===== config.mk =====
export PLATFORM = ihp-sg13g2
export DESIGN_NAME = drop_scheduler
export DESIGN_NICKNAME = d
export VERILOG_FILES = /design/src/rtl/drop_scheduler.sv
export SDC_FILE = /design/constraint.sdc
export NUM_CORES = 1
export LEC_CHECK = 0
export BUFFER_PORTS_ARGS = -buffer_cell sg13g2_buf_2
export CAP_MARGIN = 40
export CELL_PAD_IN_SITES_DETAIL_PLACEMENT = 1
export CELL_PAD_IN_SITES_GLOBAL_PLACEMENT = 1
export CORE_MARGIN = 35
export CORE_UTILIZATION = 50
export DETAILED_ROUTE_END_ITERATION = 16
export GPL_TIMING_DRIVEN = 0
export PLACE_DENSITY = 0.93
export SYNTH_ARGS = -nofsm -noshare
export SYNTH_HDL_FRONTEND = slang
export SYNTH_SLANG_ARGS = --single-unit

===== constraint.sdc =====
create_clock -name clock -period 2.3 [get_ports clock]
set_input_delay 0.23 -clock clock [delete_from_list [all_inputs] [get_ports clock]]
set_output_delay 0.23 -clock clock [all_outputs]
set_load 0.005 [all_outputs]

===== src/rtl/drop_scheduler.sv =====
// drop_scheduler: level-driven rate divider issuing drop ticks over a req/ack handshake.
// Build option DROP_OVERRUN_EN: counter keeps running in HOLD and overrun_cnt counts missed ticks.
`timescale 1ns/1ps
module drop_scheduler #(
   parameter logic [27:0] BASE_PERIOD     = 28'd29_999_998,
   parameter logic [27:0] LEVEL_STEP      = 28'd4_000_000,
   parameter logic [27:0] MIN_PERIOD      = 28'd4_000_000,
   parameter logic [27:0] SOFT_PERIOD     = 28'd4,
   parameter logic [6:0]  LINES_PER_LEVEL = 7'd10,
   parameter logic [2:0]  MAX_LEVEL       = 3'd7
) (
   input  logic       clock,
   input  logic       resetn,
   input  logic       start,
   input  logic       pause,
   input  logic       soft_drop,
   input  logic       game_over,
   input  logic       lines_valid,
   input  logic [2:0] lines_cleared,
   input  logic       drop_ack,
   output logic       drop_req,
   output logic [2:0] level,
   output logic [1:0] state,
   output logic [3:0] overrun_cnt
);

   // Handshake: drop_req rises on a tick and holds until drop_ack is seen high
   // while in HOLD; drop_ack in any other state is ignored.
   typedef enum logic [1:0] {
      IDLE   = 2'b00,
      RUN    = 2'b01,
      HOLD   = 2'b10,
      PAUSED = 2'b11
   } state_t;

   state_t      state_q, state_d;
   logic [27:0] cnt_q, cnt_d;
   logic        req_d;
   logic [2:0]  level_d;
   logic [6:0]  acc_q, acc_d;
   logic [27:0] lvl_period, eff_period;
   logic [2:0]  lines_sat;
   logic [6:0]  lines_sum;
`ifdef DROP_OVERRUN_EN
   logic [3:0]  ovr_q, ovr_d;
`endif

   // Saturating subtraction: never drops below MIN_PERIOD and never wraps.
   function automatic logic [27:0] period_for(input logic [2:0] lv);
      logic [31:0] red;
      red = 32'(lv) * 32'(LEVEL_STEP);
      if (red + 32'(MIN_PERIOD) <= 32'(BASE_PERIOD))
         return BASE_PERIOD - red[27:0];
      else
         return MIN_PERIOD;
   endfunction

   assign lvl_period = period_for(level);
   assign eff_period = soft_drop ? SOFT_PERIOD : lvl_period;
   assign lines_sat  = (lines_cleared > 3'd4) ? 3'd4 : lines_cleared;
   assign lines_sum  = acc_q + {4'd0, lines_sat};
   assign state      = state_q;

   always_comb begin
      state_d = state_q;
      cnt_d   = cnt_q;
      req_d   = drop_req;
      level_d = level;
      acc_d   = acc_q;
`ifdef DROP_OVERRUN_EN
      ovr_d   = ovr_q;
`endif

      // Level changes only affect the next reload; lvl_period uses the old level here.
      if (state_q != IDLE && lines_valid) begin
         if (lines_sum >= LINES_PER_LEVEL) begin
            acc_d   = lines_sum - LINES_PER_LEVEL;
            level_d = (level >= MAX_LEVEL) ? MAX_LEVEL : level + 3'd1;
         end else begin
            acc_d = lines_sum;
         end
      end

      case (state_q)
         IDLE: begin
            if (start) begin
               state_d = RUN;
               level_d = 3'd0;
               acc_d   = 7'd0;
               cnt_d   = period_for(3'd0);
`ifdef DROP_OVERRUN_EN
               ovr_d   = 4'd0;
`endif
            end
         end
         RUN: begin
            if (pause) begin
               state_d = PAUSED;
            end else if (cnt_q == 28'd0) begin
               state_d = HOLD;
               req_d   = 1'b1;
               cnt_d   = eff_period;
            end else if (soft_drop && cnt_q > SOFT_PERIOD) begin
               cnt_d = SOFT_PERIOD;
            end else begin
               cnt_d = cnt_q - 28'd1;
            end
         end
         HOLD: begin
            if (drop_ack) begin
               req_d   = 1'b0;
               state_d = pause ? PAUSED : RUN;
            end
`ifdef DROP_OVERRUN_EN
            if (cnt_q == 28'd0) begin
               cnt_d = eff_period;
               ovr_d = (ovr_q == 4'd15) ? 4'd15 : ovr_q + 4'd1;
            end else begin
               cnt_d = cnt_q - 28'd1;
            end
`endif
         end
         default: begin
            if (!pause) state_d = RUN;
         end
      endcase

      if (game_over) begin
         state_d = IDLE;
         req_d   = 1'b0;
      end
   end

   always_ff @(posedge clock or negedge resetn) begin
      if (!resetn) begin
         state_q  <= IDLE;
         cnt_q    <= 28'd0;
         drop_req <= 1'b0;
         level    <= 3'd0;
         acc_q    <= 7'd0;
      end else begin
         state_q  <= state_d;
         cnt_q    <= cnt_d;
         drop_req <= req_d;
         level    <= level_d;
         acc_q    <= acc_d;
      end
   end

`ifdef DROP_OVERRUN_EN
   always_ff @(posedge clock or negedge resetn) begin
      if (!resetn) ovr_q <= 4'd0;
      else         ovr_q <= ovr_d;
   end
   assign overrun_cnt = ovr_q;
`else
   assign overrun_cnt = 4'd0;
`endif

endmodule

==> flow_metrics.tcl <==
set metrics [dict create \
    worstPathMaxFanout 8 \
    dp_cells 413 \
    dp_hpwl_um 10100 \
    post_drt_wl_per_cell_um 29.9 \
    tapCellCount 0 \
    antenna_found_initial 0 \
    wirelength_metal2_um 6530 \
    final_cells 429 \
    power_leakage_nw 242 \
    report.power.total_w 0.00160 \
    cts_buffers 9 \
    syn_inst 373 \
    yosys.area_share.simple_pct 33.6 \
    rsz0062_at_grt "no" \
    antenna_left 0 \
    vdd_drop_max_uv 2350 \
    drv_fanout 0 \
    slew_headroom_pct 79.4 \
    finClkSkew_ns 0.00743 \
    syn_area_per_cell_um2 14.0 \
    htreeDepth 3 \
    coreArea_um2 10000 \
    first_pass_iters 4 \
    die_w_um 172 \
    hold_viol 0 \
    synth_area_um2 5210 \
    cts.sinks 41 \
    overflow 0 \
    worstMarginPinSlew_ns 0.516 \
    synth_compound_area_share_pct 19.2 \
    dr_total_vias 3036 \
    layout.nets 435 \
    cp-end-kind "flop" \
    synthFlopType "dfrbpq_1" \
    grt_pass1_vias 3033 \
    via_per_inst 7.08 \
    min_path_type "in -> reg" \
    cap_violations 0 \
    hold_buffers 0 \
    drc 0 \
    num_antenna_cells 0 \
    syn2layout_area_growth_pct 9.34 \
    synth_area_leaders "dfrbpq_1 39%, nor2_1 4.9%, a21oi_1 4.9%, nand2_1 4.2%, nand3_1 4.2%" \
    cts_buffer_depth 2 \
    drt-initial-drc-count 269 \
    synth_warnings 1 \
    gp_congestion 0.479 \
    synth_cell_types 34 \
    drive_gt1_share_pct 10.5 \
    portBuffers 15 \
    drv_slew 0 \
    required_ns 2.41 \
    seqCellArea_um2 2010 \
    die_area_um2 29600 \
    period_needed_ns 1.91 \
    status "complete, no violations" \
    root_buffer "buf_4" \
    powerDensity_nw_per_um2 282 \
    holdWs_ns 0.127 \
    cts_tree "done" \
    synth_mux_area_share_pct 1.05 \
    ys_seq_area_share_pct 38.6 \
    synth_xor_area_share_pct 1.12 \
    finalWirelength_um 12800 \
    clk_latency_ns 0.23 \
    initial_core_util_pct 52.1 \
    crit_type "reg -> reg" \
    die_h_um 172 \
    n_fill_cell 725 \
    multiInputGateArea_um2 2860 \
    clkTransAtPathRegs_ns 0.05 \
    top_layer_used "Metal5" \
    row_count 26 \
    setup_tns_ns 0 \
    fmax_mhz 525 \
    cts_resized 0 \
    synth_top_area_cell "dfrbpq_1" \
    yosys_register_bits 41 \
    setup_viol 0 \
    grtUsageTotal_pct 5.96 \
    synth_top_area_share_pct 38.6 \
    grt_max_degree 9 \
    synth_comb_area_leader "simple AND/OR/NAND/NOR gates" \
    crit_arrival_ns 2.01 \
    finalCritPeriodShare_pct 82.9 \
    cts_setup_buffers 0 \
    metal3_wirelength_um 5620 \
    start_kind "flop" \
    pin_count 21 \
    grt_pass1_wl_um 20300 \
    wl_metal4_um 599 \
]
[metal layers]
metal / vias to the layer above / global-route usage, %
Metal4: 8 / 0.0303
Metal3: 95 / 9.09
Metal1: 1487 / -
Metal2: 1446 / 15.3
Metal5: - / 0.0604
[power breakdown]
| part | switching (W) | internal, W |
|---|---|---|
| Sequential | 0.0000307 | 0.00100 |
| Clock | 0.000173 | 0.000153 |
| Combinational | 0.000159 | 0.0000881 |
[area by class of cell]
| class | instances | share of cell area (%) |
|---|---|---|
| buffer | 22 | 3.35 |
| clock inverter | 7 | 0.669 |
| multi-input combinational | 284 | 50.3 |
| inverter | 25 | 2.39 |
| sequential | 41 | 35.3 |
| timing repair buffer | 37 | 5.20 |
| tie | 4 | 0.510 |
| clock buffer | 9 | 2.30 |
[synth_stat cells, types with 2 or more instances]
cell / count
a21o_1: 15
nor2_2: 2
a22oi_1: 11
buf_2: 8
nand2b_1: 9
dfrbpq_1: 41
a21oi_1: 28
inv_1: 25
or2_1: 2
o21ai_1: 24
nor4_1: 5
mux2_1: 3
nand4_1: 18
nor3_1: 24
nor3_2: 2
a221oi_1: 14
nand3_1: 24
nor2b_1: 6
buf_1: 13
and3_1: 5
nor4_2: 6
nand2_1: 30
and2_1: 5
nor2_1: 35
or3_1: 5
xnor2_1: 3
and4_1: 3
[logic make-up (layout without fill, tap and decap cells)]
logic type | count (synthesis) | after routing
AND/OR/NAND/NOR | 184 | 184
multiplexers | 3 | 3
XOR/XNOR | 4 | 4
buffers and inverters | 47 | 100
AO/OA/AOI/OAI | 93 | 93
other | 1 | 4
flip-flops | 41 | 41
[state kept, by name, indices dropped and copies added, names as in the netlist]
register  count
cnt_q        28
state         2
level         3
drop_req      1
acc_q         7
[metrics by stage]
step           worst slack [ns]  utilization [%]  area (µm²)
2_1_floorplan             0.966                -        5230
6_report                  0.394             56.9        5690
3_3_place_gp              0.613             53.6        5360
3_5_place_dp              0.436             55.2        5520
5_1_grt                   0.197             56.9        5690
4_1_cts                   0.412             56.9        5690
[worst paths after layout]
| check | start | endpoint | slack, ns | depth (start not counted) |
|---|---|---|---|---|
| worst min-delay path | game_over | state[0] | 0.13 | 2 |
| worst max register to register | cnt_q[25] | cnt_q[26] | 0.39 | 7 |
| min in group asynchronous | resetn | cnt_q[7] | 0.35 | 2 |
| worst min register to register | cnt_q[27] | cnt_q[27] | 0.28 | 2 |
| max in group asynchronous | resetn | acc_q[6] | 1.55 | 3 |
| worst max-delay path | cnt_q[25] | cnt_q[26] | 0.39 | 7 |
[cell usage in the layout (no fill, tap or decap)]
cell | netlist | routed
nand3b_1 | 1 | 1
tielo | 1 | 4
xnor2_1 | 3 | 3
a21o_1 | 15 | 15
buf_1 | 13 | 35
nand4_1 | 18 | 18
and4_1 | 3 | 3
or2_1 | 2 | 2
nand2_2 | 1 | 1
a21oi_1 | 28 | 28
o21ai_1 | 24 | 24
nor2_1 | 35 | 35
nand3_1 | 24 | 24
nor4_1 | 5 | 5
a21oi_2 | 1 | 1
nand2_1 | 30 | 30
xor2_1 | 1 | 1
or4_1 | 1 | 1
nor2b_1 | 6 | 6
nor2_2 | 2 | 2
buf_2 | 8 | 23
and2_1 | 5 | 5
a221oi_1 | 14 | 14
buf_8 | 1 | 1
or3_1 | 5 | 5
mux2_1 | 3 | 3
a22oi_1 | 11 | 11
inv_1 | 25 | 32
nor4_2 | 6 | 6
nand2b_1 | 9 | 9
dfrbpq_1 | 41 | 41
nor3_1 | 24 | 24
nor3_2 | 2 | 2
and3_1 | 5 | 5
buf_4 | 0 | 9
[worst max-delay path: stages, from the launching register on]
cell and delay [ns]:
dfrbpq_1 0.22, nor4_1 0.46, nand3_1 0.41, o21ai_1 0.13, buf_2 0.13, buf_1 0.21, or3_1 0.15, nand3_1 0.08
(Power assumes the default switching activity.)
